==> config.mk <==
export PLATFORM = ihp-sg13g2
export DESIGN_NAME = execute_port2_issue_arbiter
export DESIGN_NICKNAME = d
export VERILOG_FILES = /design/src/rtl/execute_port2_issue_arbiter_pkg.sv /design/src/rtl/execute_rr_select.sv /design/src/rtl/execute_port2_issue_arbiter.sv
export SDC_FILE = /design/constraint.sdc
export NUM_CORES = 1
export LEC_CHECK = 0
export BUFFER_PORTS_ARGS = -buffer_cell sg13g2_buf_2
export CAP_MARGIN = 20
export CORE_MARGIN = 22
export CORE_UTILIZATION = 40
export CTS_CLUSTER_DIAMETER = 150
export DETAILED_ROUTE_END_ITERATION = 8
export GPL_ROUTABILITY_DRIVEN = 0
export PLACE_DENSITY = 0.75
export SETUP_SLACK_MARGIN = 0.5
export SYNTH_ARGS = -nofsm -noshare
export SYNTH_HDL_FRONTEND = slang
export SYNTH_SLANG_ARGS = --single-unit
==> constraint.sdc <==
create_clock -name iCLOCK -period 7.9 [get_ports iCLOCK]
set_input_delay 2.37 -clock iCLOCK [delete_from_list [all_inputs] [get_ports iCLOCK]]
set_output_delay 2.37 -clock iCLOCK [all_outputs]
set_load 0.1 [all_outputs]
==> src/rtl/execute_port2_issue_arbiter_pkg.sv <==
// ---------------------------------------------------------------------------
// execute_port2_issue_arbiter_pkg
//   Shared definitions for the ALU2 issue arbiter: packet field layout
//   (LSB/width pairs, MSB-first order writeback .. pcr) and the arbiter
//   state encodings.
// ---------------------------------------------------------------------------
package execute_port2_issue_arbiter_pkg;

  localparam int ALU2_PKT_W                   = 133;

  localparam int ALU2_PKT_PCR_LSB             = 0;
  localparam int ALU2_PKT_PCR_W               = 32;
  localparam int ALU2_PKT_FLAGS_REGNAME_LSB   = 32;
  localparam int ALU2_PKT_FLAGS_REGNAME_W     = 4;
  localparam int ALU2_PKT_FLAGS_WB_LSB        = 36;
  localparam int ALU2_PKT_DEST_REGNAME_LSB    = 37;
  localparam int ALU2_PKT_DEST_REGNAME_W      = 6;
  localparam int ALU2_PKT_LOGIC_DEST_LSB      = 43;
  localparam int ALU2_PKT_LOGIC_DEST_W        = 5;
  localparam int ALU2_PKT_DEST_SYSREG_LSB     = 48;
  localparam int ALU2_PKT_SOURCE1_LSB         = 49;
  localparam int ALU2_PKT_SOURCE1_W           = 32;
  localparam int ALU2_PKT_SOURCE0_LSB         = 81;
  localparam int ALU2_PKT_SOURCE0_W           = 32;
  localparam int ALU2_PKT_ADDER_LSB           = 113;
  localparam int ALU2_PKT_SHIFT_LSB           = 114;
  localparam int ALU2_PKT_LOGIC_LSB           = 115;
  localparam int ALU2_PKT_SYS_REG_LSB         = 116;
  localparam int ALU2_PKT_AFE_LSB             = 117;
  localparam int ALU2_PKT_AFE_W               = 4;
  localparam int ALU2_PKT_CMD_LSB             = 121;
  localparam int ALU2_PKT_CMD_W               = 5;
  localparam int ALU2_PKT_COMMIT_TAG_LSB      = 126;
  localparam int ALU2_PKT_COMMIT_TAG_W        = 6;
  localparam int ALU2_PKT_WRITEBACK_LSB       = 132;

  typedef enum logic [1:0] {
    ALU2ARB_RUN    = 2'd0,
    ALU2ARB_DRAIN  = 2'd1,
    ALU2ARB_HALTED = 2'd2
  } alu2arb_state_e;

endpackage

==> src/rtl/execute_rr_select.sv <==
// ---------------------------------------------------------------------------
// execute_rr_select
//   Combinational round-robin picker, shared by the execute-port arbiters.
//   Ports:
//     iREQ   [NUM_REQ]  request vector
//     iPTR   [PTR_W]    highest-priority index this cycle
//     oGRANT [NUM_REQ]  one-hot grant (first request at or after iPTR)
//     oVALID            any request present
//     oIDX   [PTR_W]    index of the granted requester
// ---------------------------------------------------------------------------
module execute_rr_select #(
  parameter int NUM_REQ = 4,
  parameter int PTR_W   = 2
) (
  input  logic [NUM_REQ-1:0] iREQ,
  input  logic [PTR_W-1:0]   iPTR,
  output logic [NUM_REQ-1:0] oGRANT,
  output logic               oVALID,
  output logic [PTR_W-1:0]   oIDX
);

  int               idx_int;
  logic [PTR_W-1:0] idx;

  // NOTE: every always_comb output gets a default before any branch so no
  // path leaves it unassigned, which would otherwise infer a latch.
  always_comb begin
    oGRANT  = '0;
    oVALID  = 1'b0;
    oIDX    = '0;
    idx_int = 0;
    idx     = '0;
    for (int k = 0; k < NUM_REQ; k++) begin
      // Explicit wrap keeps non-power-of-two NUM_REQ correct.
      idx_int = int'(iPTR) + k;
      if (idx_int >= NUM_REQ) idx_int = idx_int - NUM_REQ;
      idx = idx_int[PTR_W-1:0];
      if (!oVALID && iREQ[idx]) begin
        oVALID      = 1'b1;
        oGRANT[idx] = 1'b1;
        oIDX        = idx;
      end
    end
  end

endmodule

==> src/rtl/execute_port2_issue_arbiter.sv <==
// ---------------------------------------------------------------------------
// execute_port2_issue_arbiter
//   Round-robin arbitration of NUM_REQ issue-queue requesters onto the single
//   ALU2 execute port through a one-entry issue register, with lock
//   back-pressure, pipeline flush and a halt/drain handshake.
//   Ports:
//     iCLOCK, iRESET (async, active-high)
//     iFREE_EX                     flush: drop in-flight packet, no acks
//     iREQ_VALID / iREQ_PKT        per-requester valid + flattened packets
//     oREQ_ACK                     same-cycle one-hot accept
//     iHALT_REQ / oHALT_ACK        halt request / halted and empty
//     oEX_ALU2_VALID / _PKT        issue register towards ALU2
//     iEX_ALU2_LOCK                ALU2 back-pressure
//     oPERF_ISSUE_CNT / STALL_CNT  counters, present only when
//                                  MIST1032SA_ALU2_ARB_PERF_EN is defined
// ---------------------------------------------------------------------------
module execute_port2_issue_arbiter
  import execute_port2_issue_arbiter_pkg::*;
#(
  parameter int NUM_REQ = 4,
  parameter int PKT_W   = ALU2_PKT_W,
  parameter int PTR_W   = 2
) (
  input  logic                     iCLOCK,
  input  logic                     iRESET,
  input  logic                     iFREE_EX,
  input  logic [NUM_REQ-1:0]       iREQ_VALID,
  input  logic [NUM_REQ*PKT_W-1:0] iREQ_PKT,
  output logic [NUM_REQ-1:0]       oREQ_ACK,
  input  logic                     iHALT_REQ,
  output logic                     oHALT_ACK,
  output logic                     oEX_ALU2_VALID,
  output logic [PKT_W-1:0]         oEX_ALU2_PKT,
  input  logic                     iEX_ALU2_LOCK,
  output logic [31:0]              oPERF_ISSUE_CNT,
  output logic [31:0]              oPERF_STALL_CNT
);

  alu2arb_state_e     state_q, state_d;
  logic [PTR_W-1:0]   rr_ptr_q, rr_ptr_d;
  logic               valid_q, valid_d;
  logic [PKT_W-1:0]   pkt_q, pkt_d;
  logic [NUM_REQ-1:0] grant;
  logic               sel_valid;
  logic [PTR_W-1:0]   sel_idx;
  logic               load;

  execute_rr_select #(
    .NUM_REQ (NUM_REQ),
    .PTR_W   (PTR_W)
  ) u_rr_select (
    .iREQ   (iREQ_VALID),
    .iPTR   (rr_ptr_q),
    .oGRANT (grant),
    .oVALID (sel_valid),
    .oIDX   (sel_idx)
  );

  // Gating with iRESET keeps the combinational ack low while reset is held,
  // so every output reads 0 during reset, not only the registered ones.
  assign load     = !iRESET && (state_q == ALU2ARB_RUN) && !iFREE_EX &&
                    (!valid_q || !iEX_ALU2_LOCK);
  assign oREQ_ACK = load ? grant : '0;

  always_comb begin
    state_d  = state_q;
    rr_ptr_d = rr_ptr_q;
    valid_d  = valid_q;
    pkt_d    = pkt_q;

    if (iFREE_EX) begin
      valid_d = 1'b0;
    end else if (load) begin
      valid_d = sel_valid;
      if (sel_valid) begin
        pkt_d    = iREQ_PKT[int'(sel_idx)*PKT_W +: PKT_W];
        rr_ptr_d = (sel_idx == PTR_W'(NUM_REQ-1)) ? '0 : sel_idx + PTR_W'(1);
      end
    end else if (!iEX_ALU2_LOCK) begin
      // Outside RUN the port still consumes the held packet once unlocked.
      valid_d = 1'b0;
    end

    case (state_q)
      ALU2ARB_RUN: begin
        if (iHALT_REQ) state_d = ALU2ARB_DRAIN;
      end
      ALU2ARB_DRAIN: begin
        if (!iHALT_REQ)                                  state_d = ALU2ARB_RUN;
        else if (!valid_q || !iEX_ALU2_LOCK || iFREE_EX) state_d = ALU2ARB_HALTED;
      end
      ALU2ARB_HALTED: begin
        if (!iHALT_REQ) state_d = ALU2ARB_RUN;
      end
      default: state_d = ALU2ARB_RUN;
    endcase
  end

  // NOTE: state registers use non-blocking assignments so every flop samples
  // pre-edge values regardless of process ordering. The packet register is
  // reset too (not just valid) because its value is a visible output.
  always_ff @(posedge iCLOCK or posedge iRESET) begin
    if (iRESET) begin
      state_q  <= ALU2ARB_RUN;
      rr_ptr_q <= '0;
      valid_q  <= 1'b0;
      pkt_q    <= '0;
    end else begin
      state_q  <= state_d;
      rr_ptr_q <= rr_ptr_d;
      valid_q  <= valid_d;
      pkt_q    <= pkt_d;
    end
  end

  assign oEX_ALU2_VALID = valid_q;
  assign oEX_ALU2_PKT   = pkt_q;
  assign oHALT_ACK      = (state_q == ALU2ARB_HALTED) && !valid_q;

`ifdef MIST1032SA_ALU2_ARB_PERF_EN
  logic [31:0] issue_cnt_q, issue_cnt_d;
  logic [31:0] stall_cnt_q, stall_cnt_d;

  // Free-running wrap at 2^32; flush deliberately does not clear them.
  always_comb begin
    issue_cnt_d = issue_cnt_q + ((|oREQ_ACK) ? 32'd1 : 32'd0);
    stall_cnt_d = stall_cnt_q + ((valid_q && iEX_ALU2_LOCK) ? 32'd1 : 32'd0);
  end

  always_ff @(posedge iCLOCK or posedge iRESET) begin
    if (iRESET) begin
      issue_cnt_q <= '0;
      stall_cnt_q <= '0;
    end else begin
      issue_cnt_q <= issue_cnt_d;
      stall_cnt_q <= stall_cnt_d;
    end
  end

  assign oPERF_ISSUE_CNT = issue_cnt_q;
  assign oPERF_STALL_CNT = stall_cnt_q;
`else
  assign oPERF_ISSUE_CNT = '0;
  assign oPERF_STALL_CNT = '0;
`endif

endmodule

### Yosys cells after proc, flatten, opt, wreduce, memory -nomap -nowiden

Index checks and enable logic that the tools add are counted.

* register bits after elaboration: 138
* logic and storage cells: 102
* bits of input ports: 541
* output and inout bits: 203

* reduce and logical (&&, ||, !) cells: 23
* muxes and demuxes: 42
* bitwise operators: 4
* eq/ne operators: 7
* shift-type cells: 1
* $lt $le $gt $ge: 12
* $mul: 1
* add/sub/neg operators: 8

Operators with widths (number)
* $shiftx 532x11->133: 1
* $mux 2: 13
* $mux 4: 5
* $mux 1: 15
* $lt 2x3->1 const B: 4
* $or 4x4->4: 3
* $logic_and 1x1->1: 11
* $mul 2x8->10 const B: 1
* $ge 3x3->1 const B: 3
* $bmux 1 s2: 4
* $demux 1 s2: 4
* $ge 2x1->1 const B: 4
* $sub 2x1->2 const B: 4
* $logic_not 1->1: 7
* $add 2x2->3 const B: 2
* $pmux 2 s3: 1
* $reduce_and 3->1: 2
* $eq 2x2->1 const B: 2
* $ne 2x2->1 const B: 2
* $add 2x1->3 const B: 1
* $ge 2x3->1 const B: 1
* $ne 3x2->1 const B: 1
* $ne 3x3->1 const B: 1
* $add 2x1->2 const B: 1
* 4 further kinds: 5

### Depth between registers and ports, before layout

Gate-level depths: netlist of run 1.

* word-level depth: 16
* gate-level depth with buffers: 10
* depth with buffers taken out: 5

### Cells and area by module

From an unflattened synthesis of run 1, not the netlist that was laid out.

* cells, all modules: 568
* area total of the unflattened synthesis: 15934.1 µm²

By module, submodules not included
* execute_port2_issue_arbiter: cells each 537, instances 1, area an instance 15631.1 µm², seq. area each 6760.5 µm²
* execute_rr_select: cells each 31, instances 1, area an instance 303.0 µm², seq. area each 0.0 µm²

### Least setup slack after synthesis of run 1

No wires, ideal clock.

* path type: input -> output
* start: in iREQ_VALID[2]
* end: out oREQ_ACK[3]
* stages on the path: 9
* path slack: 1.507 ns
* path buffers: 5
* data required time: 5.530 ns
* data arrival time: 4.023 ns
* cells stage by stage: buf_8 nor2b_2 and2_1 buf_4 or3_1 buf_8 buf_8 buf_2 nor3_1

* longest elaborated chain between the ends: 13
* elaborated cells on any way between the ends: 25
* classes of those cells: mux: 16; bitwise: 3; reduce/logical: 6

RTL lines
* start, declared: RTL line execute_port2_issue_arbiter.sv:27 `input logic [NUM_REQ-1:0] iREQ_VALID,`
* $bmux 1 s2: RTL line execute_rr_select.sv:38 `if (!oVALID && iREQ[idx]) begin`
* $mux 1 (not written as such): RTL line execute_rr_select.sv:38
* $mux 1: RTL line execute_rr_select.sv:38
* $logic_not 1->1: RTL line execute_rr_select.sv:38
* $logic_and 1x1->1: RTL line execute_rr_select.sv:38
* $mux 1: RTL line execute_rr_select.sv:38
* $logic_not 1->1: RTL line execute_rr_select.sv:38
* $logic_and 1x1->1: RTL line execute_rr_select.sv:38
* $mux 1: RTL line execute_rr_select.sv:38
* $logic_not 1->1: RTL line execute_rr_select.sv:38
* $logic_and 1x1->1: RTL line execute_rr_select.sv:38
* $mux 4 *: RTL line execute_rr_select.sv:38
* $mux 4 *: RTL line execute_port2_issue_arbiter.sv:63 `assign oREQ_ACK = load ? grant : '0;`
* end, declared: RTL line execute_port2_issue_arbiter.sv:29 `output logic [NUM_REQ-1:0] oREQ_ACK,`

Mark *: on every way between the ends. The rest lies on a longest branch, timed or not. The select of a mux whose other input is x is not followed.

### Final worst setup path of run 1

Same ends and word-level chain as after synthesis.

==> results.toml, run 1 <==
[synth]
yosysUniqueCellTypes = 27
ys_seq_area_share_pct = 38.6
synth_top_area_share_pct = 38.6
postSynthCellCount = 1198
ys_ff_latch = 138
synth_area_mm2 = 0.0175
yosysWarnings = 1
syn_area_per_cell_um2 = 14.6
yosysTopAreaCell = "dfrbpq_1"
synth_area_leaders = "dfrbpq_1 39%, a221oi_1 11%, or4_1 11%"

[setup_path]
r2r_slack_ns = 5.31
crit_top_cell = "buf_2"
cp_top_family = "simple AND/OR/NAND/NOR gates"
r2r_cells = 13
crit_type = "in -> out"
rr_endpoint = "oEX_ALU2_PKT[107]"
cpPeakStageDelay_ns = 0.25
startpoint_type = "input port"
crit_slowest_cell = "buf_2"
worst-path-max-fanout = 7
path_cells = "buf_2 > nor2b_2 > and2_1 > or3_1 > nor3_1 > buf_2"
startpoint = "iREQ_VALID[2]"
path_buf_inv = 2
crit_required_ns = 5.53
arrival_ns = 3.30
worstSetupEndpointType = "output pin"
r2r_start = "rr_ptr_q[1]"

[worst_hold_path]
hold_depth = 2
min_to = "oEX_ALU2_PKT[121]"
hold_start = "oEX_ALU2_PKT[121]"
hold_class = "reg -> reg"

[finish]
final_util_pct = 58.2
final_layout_size_suffix_gt1_share_pct = 36.3
layout.nets = 2548
fin_cells = 2015
area_growth_pct = 44.3
stdcell_area_mm2 = 0.0253
diodes = 0

[placed_design]
dp_hpwl_um = 65400
io_buffers = 679
place_area_mm2 = 0.0237
place_inst = 1956

[sta]
post-route-period-util_pct = 71.7
setup_viol = 0
fin_skew_ns = 0.00485
hold_viol = 0
fin_hold_ws_ns = 0.306
worst_slew_pin_slew_ns = 0.379
finalCriticalPeriod_ns = 5.67
fmax_mhz = 177
slew_violations = 0
fanout_violations = 1
relSlewSlack_pct = 84.9
setup_tns_ns = 0
rsz0062_at_grt = "no"

[clocking]
clock_sinks = 138
cts_setup_buffers = 0
cts_resized = 0
cts_hold_buf = 0
cts_tree = "done"
clockRootBuffer = "buf_8"
cts_buffers = 49
clock_path_buffers = 3
h-tree-depth = 5
cts.clk_slew.worst_paths_ns = 0.03
clk_latency_ns = 0.36

[floorplan]
die_x_um = 253
io_pins = 744
fp.dieH_um = 253
die_area_mm2 = 0.0641
rows = 55
taps = 0
core_area_mm2 = 0.0434
start_util_pct = 40.3

[routing]
metal4WireLength_um = 4310
drt-metal2-wl_um = 32500
wl_per_cell_um = 37.0
vias = 12800
drt_pre_antenna_iters = 5
wl_um = 74600
antenna_left = 0
drc = 0
drtIter0Drc = 910
vias_per_cell = 6.34
metal3_length_um = 37400

[job]
cap_violations = 0

[global_routing]
grt_remaining_overflow = 0
grt_usage_pct = 14.6
grt_max_degree = 17
antenna_found_initial = 0
grtUsagemetal3_pct = 25.9
grt_pass1_vias = 13000
grt_pass1_wl_um = 104000
grt.metal2_usage_pct = 31.8
metal4_usage_pct = 1.14
top_usage_layer = "Metal2"

[pwr]
powerDensity_mw_per_mm2 = 192
peakVddDrop_uv = 3560
power.leakage_nw = 1300

[run_status]
violations = "fanout limit"
status = "finished with violations"
-- cells in the mapped netlist, drive strengths merged --
cell type / n
nor4: 2
or2: 2
or3: 1
a21oi: 142
buf: 205
nand2: 140
and3: 2
nand2b: 4
inv: 6
or4: 134
nor3: 3
nor2: 138
and2: 2
a22oi: 1
nor2b: 5
o21ai: 138
dfrbpq: 138
a221oi: 134
tielo: 1
-- how the worst max path moves through the flow --
| stage | end | slack [ns] | depth (start not counted) |
|---|---|---|---|
| floorplan | oREQ_ACK[3] | 1.51 | 9 |
| global placement | oREQ_ACK[3] | 2.31 | 6 |
| detailed placement | oREQ_ACK[3] | 2.26 | 6 |
| CTS | oREQ_ACK[3] | 2.25 | 6 |
| global route | oREQ_ACK[1] | 2.17 | 5 |
| finish | oREQ_ACK[3] | 2.23 | 6 |
-- placed cells by master, fill, tap and decap left out --
cell type	synthesis	routed
a21oi_1	142	142
a221oi_1	134	134
a22oi_1	1	1
and2_1	2	2
and3_1	2	2
buf_1	111	221
buf_16	1	16
buf_2	61	679
buf_8	17	33
dfrbpq_1	138	138
inv_1	6	16
nand2_1	139	139
nand2_2	1	1
nand2b_1	4	4
nor2_1	138	138
nor2b_1	4	4
nor2b_2	1	1
nor3_1	2	2
nor3_2	1	1
nor4_1	1	1
nor4_2	1	1
o21ai_1	138	138
or2_1	2	2
or3_1	1	1
or4_1	134	134
tielo	1	64
-- per-layer routing --
| metal | vias up | part of all wire (%) |
|---|---|---|
| Metal1 | 6073 | - |
| Metal4 | 24 | 5.8 |
| Metal2 | 6061 | 44 |
| Metal5 | - | 0.53 |
| Metal3 | 618 | 50 |
-- final cells by class --
| class | instances | area (um2) |
|---|---|---|
| Clock buffer | 49 | 1500 |
| Clock inverter | 10 | 54.4 |
| Timing Repair Buffer | 900 | 7760 |
| Multi-Input combinational cell | 848 | 8690 |
| Sequential cell | 138 | 6760 |
| Inverter | 6 | 32.7 |
| Tie cell | 64 | 464 |
| Fill cell | 2441 | 18100 |
-- where the power goes --
part / total [mW] / internal [mW] / switching, mW
Combinational: 2.48 / 0.540 / 1.94
Clock: 0.864 / 0.603 / 0.260
Sequential: 1.52 / 1.39 / 0.126
Total: 4.86 / 2.54 / 2.32
-- registers in the layout (all words and copies together), names as in the netlist --
register        count
rr_ptr_q            2
oEX_ALU2_VALID      1
state_q             2
oEX_ALU2_PKT      133
-- worst min-delay path, stage by stage (launching register included) --
cell and delay (ns):
dfrbpq_1 0.17, nor2_1 0.06, a221oi_1 0.04
-- through the flow --
step,setup slack [ns],total power [mW]
after floorplan,1.51,3.35
after global placement,2.31,3.95
after detailed placement,2.26,3.97
after CTS,2.25,4.84
after global routing,2.17,5.03
final,2.23,4.86
-- logic make-up (layout without fill, tap and decap cells) --
kind of cell / count (synthesis) / in the layout / synth area share [%]
simple gates: 433 / 433 / 23.9
compound gates: 415 / 415 / 25.7
buf+inv: 211 / 965 / 11.7
flops: 138 / 138 / 38.6
other cells: 1 / 64 / 0.0414
(Power assumes the default switching activity.)
==> run 2, diff against run 1 <==
PLACE_DENSITY = 0.78   (was 0.75)
clock period = 5.15 ns   (was 7.9 ns; I/O delays follow)
==> run 2 against run 1 <==
Net effect:
- the flow still finishes with violations (fanout limit)
- largest cell class unchanged
- routed wire length grew 1.5%
- combinational power increased by 53%
- sequential power rose by 54%
- clock skew rose by 0.0031 ns
- clock power up 54%
==> results.toml, run 2 (synthesized netlist as in run 1, its figures left out) <==
[clocking]
clockRootBuffer = "buf_8"
cts_hold_buf = 0
cts_setup_buffers = 0
cts_tree = "done"
cts_resized = 0
cts_buffers = 49
h-tree-depth = 5
cts.clk_slew.worst_paths_ns = 0.02
clk_latency_ns = 0.37
clock_sinks = 138
clock_path_buffers = 3

[sta]
setup_viol = 0
fanout_violations = 1
worst_slew_pin_slew_ns = 0.645
slew_violations = 0
relSlewSlack_pct = 74.3
fmax_mhz = 244
fin_ws_ns = 1.05
fin_skew_ns = 0.00794
setup_tns_ns = 0
post-route-period-util_pct = 79.7
hold_viol = 0
rsz0062_at_grt = "no"
finalCriticalPeriod_ns = 4.10

[finish]
layout.nets = 2546
diodes = 0
fillers = 2408
area_growth_pct = 44.3
final_layout_size_suffix_gt1_share_pct = 36.7
stdcell_area_mm2 = 0.0253
final_common_cell = "buf_2"
final_util_pct = 58.2
largest_register_ffs = 133
final_cell_mix = "685 x buf_2, 213 x buf_1, 142 x a21oi_1, 139 x nand2_1"

[pwr]
p_comb_share_pct = 50.9
p_seq_share_pct = 31.3
power.leakage_nw = 1310
peakVddDrop_uv = 8760
power_mw = 7.47
swShare_pct = 47.9
powerDensity_mw_per_mm2 = 296
p_int_mw = 3.89
clkPwrFrac_pct = 17.8
power_switching_mw = 3.57

[floorplan]
rows = 55
start_util_pct = 40.3
die_area_mm2 = 0.0641
die_x_um = 253
taps = 0
io_pins = 744
core_area_mm2 = 0.0434
fp.dieH_um = 253

[placed_design]
pre_cts_slack_ns = 1.07
place_area_mm2 = 0.0237
dp_hpwl_um = 65400
io_buffers = 679

[global_routing]
antenna_found_initial = 0
grt_pass1_vias = 12900
grt_max_degree = 17
grt_usage_pct = 14.8
grt_remaining_overflow = 0
grt_pass1_wl_um = 105000

[routing]
metal4WireLength_um = 4160
vias_per_cell = 6.38
drt-metal2-wl_um = 33000
wl_um = 75700
highest_layer = "Metal5"
drt_pre_antenna_iters = 7
wl_per_cell_um = 37.6
drtIter0Drc = 830
vias = 12800
antenna_left = 0
drc = 0
metal3_length_um = 38300

[setup_path]
startpoint_type = "input port"
arrival_ns = 2.56
crit_required_ns = 3.61
crit_type = "in -> out"
worstSetupEndpointType = "output pin"
worst-path-max-fanout = 8

[job]
cap_violations = 0

[run_status]
status = "finished with violations"
violations = "fanout limit"

[worst_hold_path]
hold_class = "reg -> reg"
[run 2: final timing paths]
kind,end,slack (ns),from,cells after the start
min in group asynchronous,oEX_ALU2_PKT[126],1.67,iRESET,3
worst min-delay path,oEX_ALU2_PKT[4],0.31,oEX_ALU2_PKT[4],2
worst max-delay path,oREQ_ACK[3],1.05,iREQ_VALID[0],6
max in group asynchronous,oEX_ALU2_PKT[39],2.73,iRESET,6
worst max register to register,oEX_ALU2_PKT[37],2.66,rr_ptr_q[1],12
worst min register to register,oEX_ALU2_PKT[4],0.31,oEX_ALU2_PKT[4],2
[run 2: power by group through the flow]
stage	Sequential, mW	Clock (mW)	Combinational [mW]
floorplan	4.09	0	1.06
global placement	2.32	0	3.73
finish	2.34	1.33	3.80
detailed placement	2.34	0	3.75
global route	2.37	1.39	3.95
CTS	2.33	1.34	3.76
[run 2: layout make-up]
class | count | area, um2 | share of cell area, %
Clock buffer | 49 | 1500 | 5.95
Sequential cell | 138 | 6760 | 26.7
Clock inverter | 10 | 54.4 | 0.215
Timing Repair Buffer | 898 | 7760 | 30.7
Inverter | 6 | 32.7 | 0.129
Multi-Input combinational cell | 848 | 8700 | 34.4
Tie cell | 64 | 464 | 1.84
[run 2: through the flow]
stage,hold slack (ns),cells
final,0.309,2013
after floorplan,0.281,1261
after detailed placement,0.300,1954
after CTS,0.311,2013
after global placement,0.297,1954
after global routing,0.318,2013
[run 2: metal layers]
metal | vias up | GRT usage [%]
Metal1 | 6075 | -
Metal2 | 6176 | 32.2
Metal3 | 572 | 26.5
Metal4 | 24 | 1.19
Metal5 | - | 0.0855
[run 2: worst max-delay path: stages]
cell and delay, ns:
buf_2 0.09, nand2b_1 0.08, a21oi_1 0.29, or3_1 0.29, nor3_2 0.06, buf_2 0.20
==> run 3, diff against run 2 <==
clock period = 3.3 ns   (was 5.15 ns; I/O delays follow)
==> run 3 against run 2 <==
Net effect:
- the flow still finishes with violations (fanout limit)
- critical path depth stayed put
- sequential cell count stayed put
- highest routed layer unchanged
- clock skew decreased by 0.00093 ns
- largest cell class unchanged
==> results.toml, run 3 (synthesized netlist as in run 1, its figures left out) <==
[sta]
rsz0062_at_grt = "yes"
slew_violations = 0
fin_skew_ns = 0.00701
fmax_mhz = 358
fanout_violations = 1
setup_tns_ns = 0
relSlewSlack_pct = 82.3
fin_ws_ns = 0.503
finalCriticalPeriod_ns = 2.80
setup_viol = 0
worst_slew_pin_slew_ns = 0.443
hold_viol = 0
post-route-period-util_pct = 84.7

[finish]
fillers = 2411
diodes = 0
final_layout_size_suffix_gt1_share_pct = 37.2
stdcell_area_mm2 = 0.0255
area_growth_pct = 45.6
largest_register_ffs = 133
final_common_cell = "buf_2"
final_cell_mix = "691 x buf_2, 218 x buf_1, 141 x a21oi_1"
layout.nets = 2561

[floorplan]
start_util_pct = 40.3
rows = 55
die_x_um = 253
die_area_mm2 = 0.0641
fp.dieH_um = 253
io_pins = 744
core_area_mm2 = 0.0434
taps = 0

[global_routing]
grt_pass1_wl_um = 107000
grt_usage_pct = 15.1
grt_pass1_vias = 13300
grt_remaining_overflow = 0
antenna_found_initial = 0
grt_max_degree = 17

[clocking]
h-tree-depth = 5
clock_path_buffers = 3
cts.clk_slew.worst_paths_ns = 0.02
clockRootBuffer = "buf_8"
clk_latency_ns = 0.37
cts_buffers = 49
cts_tree = "done"
clock_sinks = 138

[setup_path]
startpoint_type = "input port"
arrival_ns = 1.81
worst-path-max-fanout = 7
crit_required_ns = 2.31
worstSetupEndpointType = "output pin"
crit_type = "in -> out"

[routing]
vias_per_cell = 6.44
wl_um = 76700
vias = 13100
drtIter0Drc = 1080
drt_pre_antenna_iters = 5
antenna_left = 0
wl_per_cell_um = 37.8
drc = 0

[pwr]
power.leakage_nw = 1290
peakVddDrop_uv = 8100
powerDensity_mw_per_mm2 = 459

[worst_hold_path]
hold_class = "reg -> reg"

[placed_design]
place_area_mm2 = 0.0239
pre_cts_slack_ns = 0.422
dp_hpwl_um = 66300
io_buffers = 679

[run_status]
status = "finished with violations"
violations = "fanout limit"

[job]
cap_violations = 0
-- run 3: metal layers --
metal	vias up	track usage (%)	share of wire [%]	wire length, um
Metal1	6119	-	-	-
Metal2	6293	33.2	44	33500
Metal3	620	26.6	50	38400
Metal4	28	0.948	5.6	4320
Metal5	-	0.289	0.60	461
-- run 3: report_power, final --
| group | switching [mW] | total [mW] | internal [mW] |
|---|---|---|---|
| registers | 0.319 | 3.66 | 3.34 |
| logic | 4.64 | 5.96 | 1.32 |
| clock network | 0.632 | 2.08 | 1.44 |
-- run 3: cell type report --
| class | instances | area, um2 | share of cell area, % |
|---|---|---|---|
| Tie cell | 64 | 464 | 1.82 |
| Timing Repair Buffer | 913 | 7950 | 31.2 |
| Multi-Input combinational cell | 848 | 8730 | 34.2 |
| Clock inverter | 10 | 54.4 | 0.214 |
| Clock buffer | 49 | 1500 | 5.90 |
| Sequential cell | 138 | 6760 | 26.5 |
| Inverter | 6 | 34.5 | 0.135 |
-- run 3: metrics by stage --
stage               hold slack, ns  utilization, %  total power, mW  instances
finish                       0.310            58.7             11.7       2028
CTS                          0.311            58.7             11.6       2028
global placement             0.297            55.1             9.45       1968
global route                 0.324            58.7             12.1       2028
floorplan                    0.281               -             8.02       1261
detailed placement           0.299            55.1             9.52       1968
-- run 3: critical path, stage by stage --
cell and delay, ns:
buf_2 0.10, nor2b_2 0.14, a221oi_1 0.10, or2_1 0.15, nor3_2 0.18, buf_16 0.14
-- run 3: repair_timing --
item                                    CTS  global route
hold buffers                              0             0
setup buffers                             1             0
pin swaps                                 2             1
endpoints found under the setup margin    1             2
resized for setup                         2             2
-- run 3: worst paths after layout --
kind | start | end | slack (ns) | depth (start not counted)
worst max-delay path | iREQ_VALID[2] | oREQ_ACK[3] | 0.50 | 6
worst min-delay path | oEX_ALU2_PKT[34] | oEX_ALU2_PKT[34] | 0.31 | 2
worst max register to register | rr_ptr_q[1] | oEX_ALU2_PKT[36] | 1.05 | 12
worst min register to register | oEX_ALU2_PKT[34] | oEX_ALU2_PKT[34] | 0.31 | 2
max in group asynchronous | iRESET | oEX_ALU2_PKT[46] | 1.56 | 5
min in group asynchronous | iRESET | oEX_ALU2_PKT[120] | 0.88 | 2
